$ cat config.mk
export PLATFORM = asap7
export DESIGN_NAME = rotation_sequencer
export DESIGN_NICKNAME = d
export VERILOG_FILES = /design/src/rtl/rotation_sequencer.sv
export SDC_FILE = /design/constraint.sdc
export NUM_CORES = 1
export LEC_CHECK = 0
export BUFFER_PORTS_ARGS = -buffer_cell BUFx2_ASAP7_75t_R
export CAP_MARGIN = 25
export CORE_UTILIZATION = 30
export CORNER = TC
export CTS_BUF_LIST = BUFx16f_ASAP7_75t_R
export DETAILED_ROUTE_END_ITERATION = 7
export GPL_TIMING_DRIVEN = 0
export MAX_ROUTING_LAYER = M5
export SLEW_MARGIN = 30
export SYNTH_ARGS = -nofsm -noshare
export SYNTH_HDL_FRONTEND = slang
export SYNTH_SLANG_ARGS = --single-unit
$ cat constraint.sdc
# times in ps, capacitances in fF
create_clock -name clock -period 490 [get_ports clock]
set_input_delay 24.5 -clock clock [delete_from_list [all_inputs] [get_ports clock]]
set_output_delay 24.5 -clock clock [all_outputs]
set_load 5 [all_outputs]
$ cat src/rtl/rotation_sequencer.sv
// Staggered launch sequencer for the four swerve rotation angle controllers.
// Tracks per-wheel completion, stall and timeout; aborts launched wheels on error.
module rotation_sequencer #(
    parameter int unsigned STAGGER_CYCLES = 1000,
    parameter int unsigned MASK_CYCLES    = 8,
    parameter logic [23:0] TIMEOUT_CYCLES = 24'd5000000,
    parameter int unsigned ABORT_HOLD     = 4
) (
    input  logic        clock,
    input  logic        reset_n,
    input  logic        cmd_valid,
    output logic        cmd_ready,
    input  logic [47:0] cmd_angles,
    input  logic [3:0]  cmd_mask,
    input  logic        user_abort,
    output logic [47:0] target_angle,
    output logic [3:0]  angle_update,
    output logic [3:0]  abort_angle,
    input  logic [3:0]  angle_done,
    input  logic [3:0]  stalled,
    output logic        busy,
    output logic        seq_done,
    output logic [1:0]  err_code,
    output logic [3:0]  err_wheel,
    output logic [3:0]  done_mask
);

    localparam int unsigned SW =
        (STAGGER_CYCLES > 1) ? $clog2(STAGGER_CYCLES) : 1;
    localparam logic [SW-1:0] STAG_LD = SW'(STAGGER_CYCLES - 1);
    localparam logic [3:0]    MASK_LD = 4'(MASK_CYCLES);
    localparam logic [3:0]    HOLD_LD = 4'(ABORT_HOLD - 1);

    typedef enum logic [2:0] {
        S_IDLE,
        S_LAUNCH,
        S_WAIT,
        S_ABORT,
        S_FINISH
    } state_t;

    state_t           state_q, state_d;
    logic [47:0]      target_q, target_d;
    logic [3:0]       mask_q, mask_d;
    logic [3:0]       pending_q, pending_d;
    logic [3:0]       launched_q, launched_d;
    logic [3:0]       done_q, done_d;
    logic [1:0]       err_q, err_d;
    logic [3:0]       errw_q, errw_d;
    logic [SW-1:0]    stag_q, stag_d;
    logic [23:0]      tmo_q, tmo_d;
    logic [3:0]       hold_q, hold_d;
    logic [3:0][3:0]  mcnt_q, mcnt_d;

    logic [3:0][3:0]  mdec;
    logic [3:0]       sel;
    logic [3:0]       stall_hit;
    logic [3:0]       upd;
    logic [3:0]       abrt;
    logic [23:0]      tmo_inc;
    logic             fire;
    logic             active;
    logic             err_any;

    always_ff @(posedge clock or negedge reset_n) begin
        if (!reset_n) begin
            state_q    <= S_IDLE;
            target_q   <= '0;
            mask_q     <= '0;
            pending_q  <= '0;
            launched_q <= '0;
            done_q     <= '0;
            err_q      <= '0;
            errw_q     <= '0;
            stag_q     <= '0;
            tmo_q      <= '0;
            hold_q     <= '0;
            mcnt_q     <= '0;
        end else begin
            state_q    <= state_d;
            target_q   <= target_d;
            mask_q     <= mask_d;
            pending_q  <= pending_d;
            launched_q <= launched_d;
            done_q     <= done_d;
            err_q      <= err_d;
            errw_q     <= errw_d;
            stag_q     <= stag_d;
            tmo_q      <= tmo_d;
            hold_q     <= hold_d;
            mcnt_q     <= mcnt_d;
        end
    end

    always_comb begin
        state_d    = state_q;
        target_d   = target_q;
        mask_d     = mask_q;
        pending_d  = pending_q;
        launched_d = launched_q;
        done_d     = done_q;
        err_d      = err_q;
        errw_d     = errw_q;
        stag_d     = stag_q;
        tmo_d      = tmo_q;
        hold_d     = hold_q;
        mcnt_d     = mcnt_q;
        mdec       = '0;
        upd        = '0;
        abrt       = '0;

        // lowest pending wheel: ascending order, unmasked wheels cost nothing
        sel       = pending_q & (~pending_q + 4'd1);
        active    = (state_q == S_LAUNCH) || (state_q == S_WAIT);
        fire      = (state_q == S_LAUNCH) && (stag_q == '0)
                    && (pending_q != '0);
        stall_hit = stalled & launched_q;
        tmo_inc   = tmo_q + 24'd1;
        err_any   = active && (user_abort || (stall_hit != '0)
                    || (tmo_inc == TIMEOUT_CYCLES));

        if (fire && !err_any) begin
            upd = sel;
        end

        if (active) begin
            tmo_d = tmo_inc;
            for (int i = 0; i < 4; i++) begin
                if (launched_q[i]) begin
                    mdec[i]   = (mcnt_q[i] == 4'd0) ? 4'd0
                                                    : mcnt_q[i] - 4'd1;
                    mcnt_d[i] = mdec[i];
                    if ((mdec[i] == 4'd0) && angle_done[i]) begin
                        done_d[i] = 1'b1;
                    end
                end
                if (upd[i]) begin
                    launched_d[i] = 1'b1;
                    mcnt_d[i]     = MASK_LD;
                end
            end
        end

        unique case (state_q)
            S_IDLE: begin
                if (cmd_valid) begin
                    target_d   = cmd_angles;
                    mask_d     = cmd_mask;
                    pending_d  = cmd_mask;
                    launched_d = '0;
                    done_d     = '0;
                    err_d      = '0;
                    errw_d     = '0;
                    stag_d     = '0;
                    tmo_d      = '0;
                    mcnt_d     = '0;
                    state_d    = (cmd_mask == '0) ? S_FINISH : S_LAUNCH;
                end
            end
            S_LAUNCH, S_WAIT: begin
                if (err_any) begin
                    state_d = S_ABORT;
                    hold_d  = HOLD_LD;
                    if (user_abort) begin
                        err_d = 2'b11;
                    end else if (stall_hit != '0) begin
                        err_d  = 2'b01;
                        errw_d = stall_hit;
                    end else begin
                        err_d = 2'b10;
                    end
                end else if (state_q == S_LAUNCH) begin
                    if (fire) begin
                        pending_d = pending_q & ~sel;
                        stag_d    = STAG_LD;
                        if ((pending_q & ~sel) == '0) begin
                            state_d = S_WAIT;
                        end
                    end else if (stag_q != '0) begin
                        stag_d = stag_q - SW'(1);
                    end
                end else if (done_q == mask_q) begin
                    state_d = S_FINISH;
                end
            end
            S_ABORT: begin
                abrt = launched_q;
                if (hold_q == 4'd0) begin
                    state_d = S_FINISH;
                end else begin
                    hold_d = hold_q - 4'd1;
                end
            end
            S_FINISH: begin
                state_d = S_IDLE;
            end
            default: begin
                state_d = S_IDLE;
            end
        endcase
    end

    assign cmd_ready    = (state_q == S_IDLE);
    assign busy         = (state_q != S_IDLE);
    assign seq_done     = (state_q == S_FINISH);
    assign angle_update = upd;
    assign abort_angle  = abrt;
    assign target_angle = target_q;
    assign err_code     = err_q;
    assign err_wheel    = errw_q;
    assign done_mask    = done_q;

endmodule

# ---- Word-level counts from Yosys, hierarchy flattened
# Cells that the tools add are included.
# W data, S select, Z words.
dict set report classes {
  eq_ne 19
  bitwise 5
  reduce_logical 39
  n_addsub 8
  mux 71
}
# operator n
set ops {}
lappend ops {{$mux W4} 30}
lappend ops {{$mux W24} 3}
lappend ops {{$mux W10} 5}
lappend ops {{$mux W16} 3}
lappend ops {{$logic_not A4 Y1} 11}
lappend ops {{$add A24 B1 Y24 const B} 1}
lappend ops {{$eq A24 B23 Y1 const B} 1}
lappend ops {{$mux W3} 8}
lappend ops {{$pmux W4 S2} 3}
lappend ops {{$pmux W10 S2} 1}
lappend ops {{$reduce_and A5 Y1} 4}
lappend ops {{$sub A4 B1 Y4 const B} 5}
lappend ops {{$ne A2 B2 Y1 const B} 9}
lappend ops {{$and A4 B4 Y4} 3}
lappend ops {{$mux W1} 12}
lappend ops {{$ne A4 B4 Y1 const B} 3}
lappend ops {{$logic_not A10 Y1} 1}
lappend ops {{$reduce_bool A10 Y1} 1}
lappend ops {{$sub A10 B1 Y10 const B} 1}
lappend ops {{$pmux W3 S3} 1}
lappend ops {{$logic_and A1 B1 Y1} 8}
lappend ops {{$mux W2} 4}
lappend ops {{$not A4 Y4} 2}
lappend ops {{$reduce_bool A4 Y1} 2}
lappend ops {{other kinds (15)} 20}
dict set report totals {
  input_bits 64
  output_inout_bits 69
  ff_bits 127
}

# ---- Longest topological paths before layout
# Gate-level depths: netlist of run 1.
dict set report logic_depth {
  depth_word 12
  ltp_mapped 10
  mapped_depth_nobuf 8
}

# ---- Least setup slack after synthesis of run 1
# No wires, ideal clock.
dict set report synth_timing {
  path_kind {register to register}
  startpoint {register tmo_q[3]}
  endpoint {register stag_q[9]}
  arrival_ps 414.7
  n_path_buf 2
  path_stages_with_launch 11
  setup_slack_ps 47.9
  t_required_ps 462.6
  setup_ps 27.4
  cell_sequence {DFFASRHQNx1 > OR4x1 > OR3x1 > BUFx6f > OA31x2 > OR5x1 > OR5x1 > AO31x2 > BUFx6f > OA211x2 > OAI22x1}
}
dict set report synth_between {
  elab_chain_len 6
}
# element line_no
set synth_lines {}
lappend synth_lines {{from (decl)} 51} ;# logic [23:0] tmo_q, tmo_d;
lappend synth_lines {{from (signal assigned)} 89} ;# tmo_q <= tmo_d;
lappend synth_lines {{$add A24 B1 Y24} 118} ;# tmo_inc = tmo_q + 24'd1;
lappend synth_lines {{$eq A24 B23 Y1} 120} ;# || (tmo_inc == TIMEOUT_CYCLES));
lappend synth_lines {{$logic_or A1 B1 Y1} 120}
lappend synth_lines {{$logic_and A1 B1 Y1} 119} ;# err_any = active && (user_abort || (stall_hit != '0)
lappend synth_lines {{$ne A2 B2 Y1 (no line)} --}
lappend synth_lines {{$reduce_and A5 Y1 (no line)} --}
lappend synth_lines {{to (signal assigned)} 88} ;# stag_q <= stag_d;
lappend synth_lines {{to (decl)} 50} ;# logic [SW-1:0] stag_q, stag_d;
# No other way between the ends.
# A chain may end at the register's enable or synchronous reset.

# ---- Worst setup path in the final report of run 1
dict set report layout_timing {
  startpoint {register tmo_q[4]}
  endpoint {register stag_q[9]}
}
# Same word-level chain as after synthesis.

==> results.txt, run 1 <==
reg2reg start = tmo_q[4]
routability cong. = 0.591
final setup violation count = 0
DR WL/cell = 2.00 µm
# fillers = 1640
Util after Layout = 40.6%
CP Launch Type = register
cell chain of the critical path = OR4x1 -> BUFx3 -> OR2x6 -> OR5x1 -> AO221x1 -> OR5x1 -> BUFx3 -> BUFx3 -> AO31x2 -> BUFx6f -> OA211x2 -> OAI22x1
Worst Setup SP = tmo_q[4]
Reg clk slew, reported paths = 12 ps
nets = 1159
total gr overflow = 0
vias per cell = 6.50
Synth-to-Final Area Change = 32.4%
Buffers on Ports = 131
Clock Sinks = 127
Final Critical Period = 479 ps
setup slack, reg-to-reg = 11 ps
RR Endpoint = stag_q[9]
full die area = 417 µm²
Post-Syn Area = 102 µm²
FP Rows = 67
cell depth of the worst hold path = 3
MaxCap Viol Count = 0
Worst path max stage delay = 67 ps
post-detail-place hpwl = 1.79 mm
All-Layer GR Usage = 9.34%
# H-tree levels = 4
vias in the first global route = 7523
Crit. End Element = register
critical path class = register to register
RSZ-0062 raised after global routing = yes
Syn Area/Cell = 0.139 µm²
Synth async-reset ratio = 100%
Final WS setup = 10.6 ps
Clock Latency Late Sink = 61 ps
Core Region = 332 µm²
Period Utilization, post-route = 97.8%
Setup TNS = 0 ps
PD cells = 13100 nW/µm²
Die Wd = 20.4 µm
Leak = 103 nW
largest net degree at the start of global routing = 50
Max VDD drop = 3.71 mV
DIE HEIGHT = 20.4 µm
worst setup path end = stag_q[9]
Fin. Hold Viols = 0
sequential-to-total area share from yosys stat = 47.3%
Yosys cell types = 38
first-pass GRT wire length = 3.80 mm
Synth Flop Type = DFFASRHQNx1
Antenna Nets Post-Route = 0
Req. time, crit path = 524 ps
# diodes = 0
hold crit path type = input port to register
Synth Register Bits = 127
cts bufs inserted = 17
status = complete, no violations
share of layout cells above drive strength 1 = 36.4%
Post-Synthesis Cells = 733
Yosys warnings = 1
Clock Path Buffers = 2
WP data arrival = 514 ps
worst slew pin tran = 142 ps
DRT iter0 DRCs = 208
Max Slew Vio Count = 0
worst r2r path cells = 12
crit-path max FO = 6
First-pass DRT Iterations = 4
Post-Route WL = 2.48 mm
Initial Util = 30.7%
root buffer cell = BUFx16f
Worst Clk Skew = 7.18 ps
Critical-path top delay cell = DFFASRHQNx1
Top Ports = 133
most frequent cell on the critical path = BUFx3
DRC Markers = 0
CTS tree = built
fmax = 2.09 GHz
dpl ws = 17.8 ps
max_slew headroom = 55.7%
DR vias = 8050
## cell families after synthesis
group           Yosys count  synth area share (%)
xor+xnor                 15                  2.36
flops                   127                  47.3
fa+ha+maj                 1                 0.129
buf+inv                 159                  8.25
compound gates          185                  20.0
simple gates            245                  21.9
other cells               1                0.0429
## how the worst min path moves through the flow
stage / startpoint / to / slack, ps
after detailed placement: reset_n / stag_q[1] / 27
after floorplan: reset_n / done_mask[0] / 3
after global placement: err_wheel[3] / err_wheel[3] / 56
after CTS: cmd_angles[6] / target_angle[6] / 0.04
final: cmd_angles[1] / target_angle[1] / 5
after global routing: cmd_angles[1] / target_angle[1] / 1
## synth_stat cells (all sizes together), types with 8 or more instances
| library cell | instances | share of area [%] |
|---|---|---|
| XOR2 | 8 | 1.3 |
| BUF | 42 | 3.2 |
| AO21 | 74 | 6.4 |
| OA211 | 20 | 2.3 |
| OR4 | 15 | 1.5 |
| OR2 | 18 | 1.5 |
| OR3 | 36 | 3.1 |
| OAI21 | 28 | 3.2 |
| NAND2 | 33 | 2.8 |
| AOI21 | 8 | 0.92 |
| INV | 117 | 5.0 |
| AND4 | 12 | 1.2 |
| AND2 | 22 | 1.9 |
| AND3 | 78 | 6.7 |
| DFFASRHQN | 127 | 47 |
| NOR2 | 18 | 1.5 |
| OA21 | 25 | 2.5 |
## worst max-delay path: cells and delay by family, from the launching register on
| kind | cells | cell delay [ps] |
|---|---|---|
| AO/OA/AOI/OAI | 4 | 110 |
| AND/OR/NAND/NOR | 4 | 179 |
| buffers and inverters | 4 | 93 |
| flip-flops | 1 | 67 |
## layer usage
metal	routed length (µm)	vias up	GRT usage, %
M1	-	3091	-
M2	969	4473	16.0
M3	1230	353	14.7
M4	134	133	1.66
M5	137	0	2.60
M6	0	0	-
M7	0	-	-
## what timing repair did
| item | in CTS | in global routing |
|---|---|---|
| pin swaps | 5 | 8 |
| setup buffers | 10 | 10 |
| endpoints found under the hold margin | 89 | 2 |
| resized for setup | 4 | 6 |
| endpoints found under the setup margin | 4 | 4 |
| cloned | 0 | 1 |
| hold buffers | 62 | 2 |
## metrics by stage
| stage | power (mW) | std cells | cell area [µm²] | hold WS (ps) |
|---|---|---|---|---|
| 6_report | 1.77 | 1239 | 135 | 5.33 |
| 5_1_grt | 1.84 | 1239 | 135 | 1.05 |
| 4_1_cts | 1.77 | 1227 | 134 | 0.0431 |
| 3_5_place_dp | 1.37 | 1126 | 122 | 27.4 |
| 3_3_place_gp | 1.37 | 1124 | 121 | 56.4 |
| 2_1_floorplan | 1.19 | 859 | 107 | 3.34 |
## flip-flops by register name (all words and copies together), names as in the netlist, 4 cells and up
| signal | cells |
|---|---|
| mask_q | 4 |
| stag_q | 10 |
| pending_q | 4 |
| launched_q | 4 |
| done_mask | 4 |
| target_angle | 48 |
| hold_q | 4 |
| err_wheel | 4 |
| tmo_q | 24 |
| mcnt_q | 16 |
## power breakdown
part / total, mW / internal [mW] / switching (mW)
sequential: 0.505 / 0.426 / 0.0790
combinational: 0.883 / 0.370 / 0.513
clock: 0.384 / 0.242 / 0.142
## area by class of cell
| type | instances | area, µm² | share of cell area, % |
|---|---|---|---|
| tap | 134 | 3.91 | 2.90 |
| clock buffer | 17 | 5.45 | 4.04 |
| tie | 127 | 5.55 | 4.12 |
| multi-input combinational | 446 | 45.6 | 33.8 |
| sequential | 127 | 48.1 | 35.7 |
| clock inverter | 12 | 0.744 | 0.552 |
| buffer | 41 | 3.21 | 2.38 |
| inverter | 117 | 5.12 | 3.80 |
| timing repair buffer | 218 | 17.1 | 12.7 |
## cells in the final DEF (no fill, tap or decap), types with 12 or more instances in the layout
| master | Yosys | routed |
|---|---|---|
| OAI21x1 | 28 | 28 |
| BUFx16f | 0 | 17 |
| OA21x2 | 25 | 25 |
| AND3x1 | 78 | 78 |
| OR2x2 | 18 | 17 |
| OR4x1 | 15 | 15 |
| AND4x1 | 12 | 12 |
| TIEHIx1 | 1 | 127 |
| DFFASRHQNx1 | 127 | 127 |
| INVx1 | 117 | 119 |
| BUFx2 | 37 | 227 |
| NOR2x1 | 18 | 17 |
| AO21x1 | 74 | 74 |
| NAND2x1 | 33 | 33 |
| OA211x2 | 20 | 20 |
| AND2x2 | 22 | 21 |
| BUFx3 | 2 | 25 |
| OR3x1 | 36 | 35 |
Power figures use the tool's default switching activity.
==> run 2, diff against run 1 <==
- CORE_ASPECT_RATIO: unset -> 0.7
- clock period: 490 -> 500 ps (I/O delays scaled with it)
==> run 2 against run 1 <==
  * Final area is 1.1% lower
  * Cell count shrank 2.3%
  * Clock skew is 0.75 ps lower
  * Setup slack better by 1.1 ps
  * Critical path depth fell by 3
  * Sequential share of layout area grew 0.38 points
  * Sequential power down 2%
  * Highest routed layer unchanged
==> results.txt, run 2 (synthesis gave the netlist of run 1 again) <==
number of flip-flops in the largest register = 48 (unchanged)
Crit. End Element = primary output (was register)
vias in the first global route = 7473 (was 7523)
max_slew headroom = 71.7% (was 55.7%)
most frequent cells in the layout = BUFx2, DFFASRHQNx1, TIEHIx1, INVx1, AND3x1 (unchanged)
Reg clk slew, reported paths = 11 ps (was 12 ps)
RR Endpoint = stag_q[9] (unchanged)
multi-input logic area = 45.5 µm² (was 45.6 µm²)
worst r2r path cells = 11 (was 12)
nets = 1151 (was 1159)
All-Layer GR Usage = 9.58% (was 9.34%)
# diodes = 0 (unchanged)
PD cells = 13000 nW/µm² (was 13100 nW/µm²)
status = complete, no violations (unchanged)
CP Buf/Inv Count = 3 (was 4)
First-pass DRT Iterations = 4 (unchanged)
Worst path max stage delay = 64 ps (was 67 ps)
Antenna Nets Post-Route = 0 (unchanged)
DRT iter0 DRCs = 155 (was 208)
root buffer cell = BUFx16f (unchanged)
worst slew pin tran = 90.6 ps (was 142 ps)
leading cell type in the layout, fill and taps excluded = BUFx2 (unchanged)
Fin. Hold Viols = 0 (unchanged)
Max VDD drop = 4.22 mV (was 3.71 mV)
Clock Latency Late Sink = 61 ps (about the same)
crit-path max FO = 10 (was 6)
Clock Sinks = 127 (unchanged)
Worst Setup SP = tmo_q[7] (was tmo_q[4])
critical path class = register to primary output (was register to register)
MaxCap Viol Count = 0 (unchanged)
CP Launch Type = register (unchanged)
Register Area = 48.1 µm² (unchanged)
DR WL/cell = 2.10 µm (was 2.00 µm)
cts bufs inserted = 17 (unchanged)
setup slack, reg-to-reg = 26 ps (was 11 ps)
Synth-to-Final Area Change = 31.0% (was 32.4%)
WHS = 5.99 ps (was 5.33 ps)
P_sw = 0.722 mW (was 0.734 mW)
RSZ-0062 raised after global routing = yes (unchanged)
Util after Layout = 40.1% (was 40.6%)
Max Slew Vio Count = 0 (unchanged)
Post-Route WL = 2.55 mm (was 2.48 mm)
total gr overflow = 0 (unchanged)
hold crit path type = input port to register (unchanged)
hold_sp = cmd_angles[1] (unchanged)
FP Rows = 56 (was 67)
Critical-path top delay cell = DFFASRHQNx1 (unchanged)
# fillers = 1684 (was 1640)
post-detail-place hpwl = 1.82 mm (was 1.79 mm)
CTS tree = built (unchanged)
DR vias = 8333 (was 8050)
sw frac = 41.6% (was 41.4%)
largest net degree at the start of global routing = 47 (was 50)
Reg power frac = 28.6% (was 28.5%)
reg2reg start = tmo_q[7] (was tmo_q[4])
cell chain of the critical path = OR3x1 -> OR3x1 -> BUFx6f -> OR3x2 -> AND2x2 -> OR5x1 -> OA211x2 -> BUFx2 -> BUFx2 (was OR4x1 -> BUFx3 -> OR2x6 -> OR5x1 -> AO221x1 -> OR5x1 -> BUFx3 -> BUFx3 -> AO31x2 -> BUFx6f -> OA211x2 -> OAI22x1)
first-pass GRT wire length = 3.89 mm (was 3.80 mm)
Buffers on Ports = 131 (unchanged)
Clock Path Buffers = 2 (unchanged)
share of layout cells above drive strength 1 = 36.0% (was 36.4%)
Final Critical Period = 488 ps
Req. time, crit path = 475 ps (was 524 ps)
DIE HEIGHT = 17.4 µm (was 20.4 µm)
Clk pwr share = 21.8% (was 21.7%)
Worst Clk Skew = 6.43 ps (was 7.18 ps)
Top Ports = 133 (unchanged)
vias per cell = 6.89 (was 6.50)
Initial Util = 30.6% (was 30.7%)
full die area = 418 µm² (was 417 µm²)
WP data arrival = 463 ps (was 514 ps)
Power Internal = 1.01 mW (was 1.04 mW)
Leak = 101 nW (was 103 nW)
Core Region = 332 µm² (about the same)
cell depth of the worst hold path = 3 (unchanged)
Comb power frac = 49.6% (was 49.8%)
fmax = 2.05 GHz
DRC Markers = 0 (unchanged)
Period Utilization, post-route = 97.7%
WHS Endpoint = target_angle[1] (unchanged)
Die Wd = 24.0 µm (was 20.4 µm)
# H-tree levels = 4 (unchanged)
final setup violation count = 0 (unchanged)
routability cong. = 0.615 (was 0.591)
CP top delay family = simple AND/OR/NAND/NOR gates (unchanged)
run 2: changes by cell type in the layout (fill, tap and decap cells not counted), moves of 2 or more:
cell     delta
BUFx3      -10
INVx3       +2
BUFx2       +2
INVx4       -2
BUFx16f     +2
run 2: what timing repair did:
item,in CTS,in global routing
hold buffers,63,0
setup buffers,8,4
pin swaps,3,4
endpoints found under the setup margin,4,3
resized for setup,1,3
endpoints found under the hold margin,83,0
run 2: metrics by stage:
step	instances	TNS, ps	power (mW)	setup WS [ps]	area (µm²)
finish	1210	0	1.73	11.7	133
detailed placement	1105	0	1.35	25.8	121
CTS	1206	0	1.74	3.22	133
floorplan	859	0	1.16	57.9	107
global placement	1102	0	1.34	25.0	120
global route	1210	-0.761	1.79	-0.761	133
run 2: per-layer routing:
layer / vias up / global-route usage (%) / wire [µm] / share of wire, %
M7: - / - / 0 / 0
M2: 4663 / 18.6 / 1130 / 44
M4: 124 / 1.96 / 166 / 6.5
M1: 3075 / - / - / -
M5: 0 / 2.37 / 112 / 4.4
M6: 0 / - / 0 / 0
M3: 471 / 13.3 / 1140 / 45
run 2: layout make-up:
| cell class | instances | share of cell area (%) |
|---|---|---|
| multi-input combinational | 446 | 34.1 |
| clock inverter | 13 | 0.579 |
| sequential | 127 | 36.1 |
| clock buffer | 17 | 4.09 |
| timing repair buffer | 209 | 12.2 |
| inverter | 117 | 3.84 |
| buffer | 42 | 2.46 |
| tie | 127 | 4.16 |
| tap | 112 | 2.45 |
run 2: worst register-to-register path, stage delays in order (launching register included):
cell	delay, ps
DFFASRHQNx1	64
OR3x1	44
OR3x1	40
BUFx6f	26
OR3x2	45
AO221x1	33
OR5x1	61
BUFx3	29
AO31x2	27
BUFx6f	26
OA211x2	38
OAI22x1	16
run 2: how the worst max path moves through the flow:
stage,to,slack [ps],cells after the start
global route,angle_update[3],-0.8,8
CTS,angle_update[3],3,9
detailed placement,angle_update[0],26,10
global placement,angle_update[0],25,10
floorplan,stag_q[9],58,10
finish,angle_update[3],12,9
run 2: power by group through the flow:
stage	registers (mW)	clock network (mW)	logic, mW
CTS	0.496	0.384	0.859
finish	0.496	0.378	0.860
global placement	0.501	0	0.839
detailed placement	0.500	0	0.847
floorplan	0.489	0	0.673
global route	0.503	0.393	0.898
==> run 3, diff against run 2 <==
- CORE_ASPECT_RATIO: 0.7 -> unset
==> run 3 against run 2 <==
  * Global-route usage down 0.28 points
  * Routed wire length down 2.9%
  * Sequential power about the same
  * Clock skew up 0.93 ps
  * First-iteration DRC count up 35%
  * Register-to-register slack worse by 12 ps
  * Via count down 3.5%
  * Combinational power about the same
  * Setup slack better by 2.3 ps
  * Critical path type is now register to register
==> results.txt, run 3 (synthesis gave the netlist of run 1 again) <==
routability cong. = 0.591 (was 0.615)
DR WL/cell = 2.00 µm (was 2.10 µm)
number of flip-flops in the largest register = 48 (unchanged)
Core Region = 332 µm² (about the same)
first-pass GRT wire length = 3.79 mm (was 3.89 mm)
Max Slew Vio Count = 0 (unchanged)
cts bufs inserted = 17 (unchanged)
crit-path max FO = 10 (unchanged)
All-Layer GR Usage = 9.30% (was 9.58%)
largest net degree at the start of global routing = 50 (was 47)
fmax = 2.06 GHz (was 2.05 GHz)
root buffer cell = BUFx16f (unchanged)
FP Rows = 67 (was 56)
Final Critical Period = 486 ps (was 488 ps)
Buffers on Ports = 131 (unchanged)
CTS tree = built (unchanged)
critical path class = register to register (was register to primary output)
# H-tree levels = 4 (unchanged)
PD cells = 12900 nW/µm² (was 13000 nW/µm²)
Max VDD drop = 3.63 mV (was 4.22 mV)
final setup violation count = 0 (unchanged)
Leak = 102 nW (was 101 nW)
WP data arrival = 521 ps (was 463 ps)
nets = 1155 (was 1151)
First-pass DRT Iterations = 4 (unchanged)
Clock Sinks = 127 (unchanged)
DR vias = 8041 (was 8333)
Fin. Hold Viols = 0 (unchanged)
vias per cell = 6.51 (was 6.89)
max_slew headroom = 55.7% (was 71.7%)
most frequent cells in the layout = BUFx2, DFFASRHQNx1, TIEHIx1, INVx1, AND3x1 (unchanged)
leading cell type in the layout, fill and taps excluded = BUFx2 (unchanged)
WHS = 5.90 ps (was 5.99 ps)
Worst Clk Skew = 7.36 ps (was 6.43 ps)
DRC Markers = 0 (unchanged)
Register Area = 48.1 µm² (unchanged)
Clock Path Buffers = 2 (unchanged)
hold crit path type = input port to register (unchanged)
multi-input logic area = 45.5 µm² (unchanged)
Clock Latency Late Sink = 61 ps (about the same)
Setup TNS = 0 ps (unchanged)
DRT iter0 DRCs = 210 (was 155)
post-detail-place hpwl = 1.79 mm (was 1.82 mm)
Top Ports = 133 (unchanged)
full die area = 417 µm² (was 418 µm²)
Util after Layout = 40.4% (was 40.1%)
worst slew pin tran = 142 ps (was 90.6 ps)
total gr overflow = 0 (unchanged)
Period Utilization, post-route = 97.2% (was 97.7%)
share of layout cells above drive strength 1 = 36.1% (was 36.0%)
Req. time, crit path = 535 ps (was 475 ps)
Antenna Nets Post-Route = 0 (unchanged)
RSZ-0062 raised after global routing = no (was yes)
MaxCap Viol Count = 0 (unchanged)
Die Wd = 20.4 µm (was 24.0 µm)
Post-Route WL = 2.47 mm (was 2.55 mm)
Initial Util = 30.7% (was 30.6%)
Crit. End Element = register (was primary output)
CP Launch Type = register (unchanged)
# diodes = 0 (unchanged)
DIE HEIGHT = 20.4 µm (was 17.4 µm)
Synth-to-Final Area Change = 31.8% (was 31.0%)
Reg clk slew, reported paths = 12 ps (was 11 ps)
status = complete, no violations (unchanged)
vias in the first global route = 7497 (was 7473)
# fillers = 1637 (was 1684)
[run 3: cell types whose count changed in the layout (fill, tap and decap cells not counted), moves of 2 or more]
cell / change
INVx4: +2
BUFx3: +4
BUFx16f: -2
INVx3: -2
[run 3: final timing paths]
kind,start,endpoint,slack (ps),cells after the start
worst min register to register,err_wheel[2],err_wheel[2],56,1
worst max register to register,tmo_q[4],stag_q[9],14,12
max in group asynchronous,reset_n,tmo_q[23],419,4
worst min-delay path,cmd_angles[1],target_angle[1],6,3
worst max-delay path,tmo_q[4],stag_q[9],14,12
min in group asynchronous,reset_n,stag_q[7],12,4
[run 3: routing by layer]
| metal | global-route usage (%) | vias to the layer above | wire length (µm) |
|---|---|---|---|
| M2 | 16.0 | 4470 | 966 |
| M4 | 1.66 | 133 | 133 |
| M3 | 14.6 | 356 | 1240 |
| M7 | - | - | 0 |
| M6 | - | 0 | 0 |
| M5 | 2.60 | 0 | 137 |
| M1 | - | 3082 | - |
[run 3: worst max-delay path, stage by stage, from the launching register on]
cell and delay (ps):
DFFASRHQNx1 67, OR4x1 46, BUFx3 27, OR2x2 31, OR5x1 48, AO221x1 32
OR5x1 57, BUFx3 24, BUFx3 19, AO31x2 27, BUFx6f 25, OA211x2 38
OAI22x1 15
[run 3: final cells by class]
cell class	count	share of cell area [%]
clock inverter	12	0.554
timing repair buffer	213	12.3
buffer	42	2.44
multi-input combinational	446	33.9
clock buffer	17	4.06
tap	134	2.91
inverter	117	3.81
tie	127	4.14
sequential	127	35.9
[run 3: power breakdown]
group	switching (mW)	leakage, nW	internal (mW)	total, mW
combinational	0.500	72.1	0.359	0.859
sequential	0.0781	20.3	0.418	0.496
clock	0.138	9.39	0.238	0.376
total	0.717	102	1.01	1.73
[run 3: stage by stage]
| step | power, mW | cell area (µm²) | worst slack, ps | cells |
|---|---|---|---|---|
| after global routing | 1.79 | 134 | 0.638 | 1235 |
| after floorplan | 1.16 | 107 | 57.9 | 859 |
| after global placement | 1.34 | 121 | 29.4 | 1124 |
| final | 1.73 | 134 | 14.0 | 1235 |
| after detailed placement | 1.34 | 122 | 27.8 | 1126 |
| after CTS | 1.73 | 133 | 1.64 | 1223 |
[run 3: repair_timing]
item	CTS	global route
setup buffers	7	9
pin swaps	3	7
hold buffers	61	3
endpoints found under the hold margin	88	3
endpoints found under the setup margin	4	4
gates resized for setup	0	4
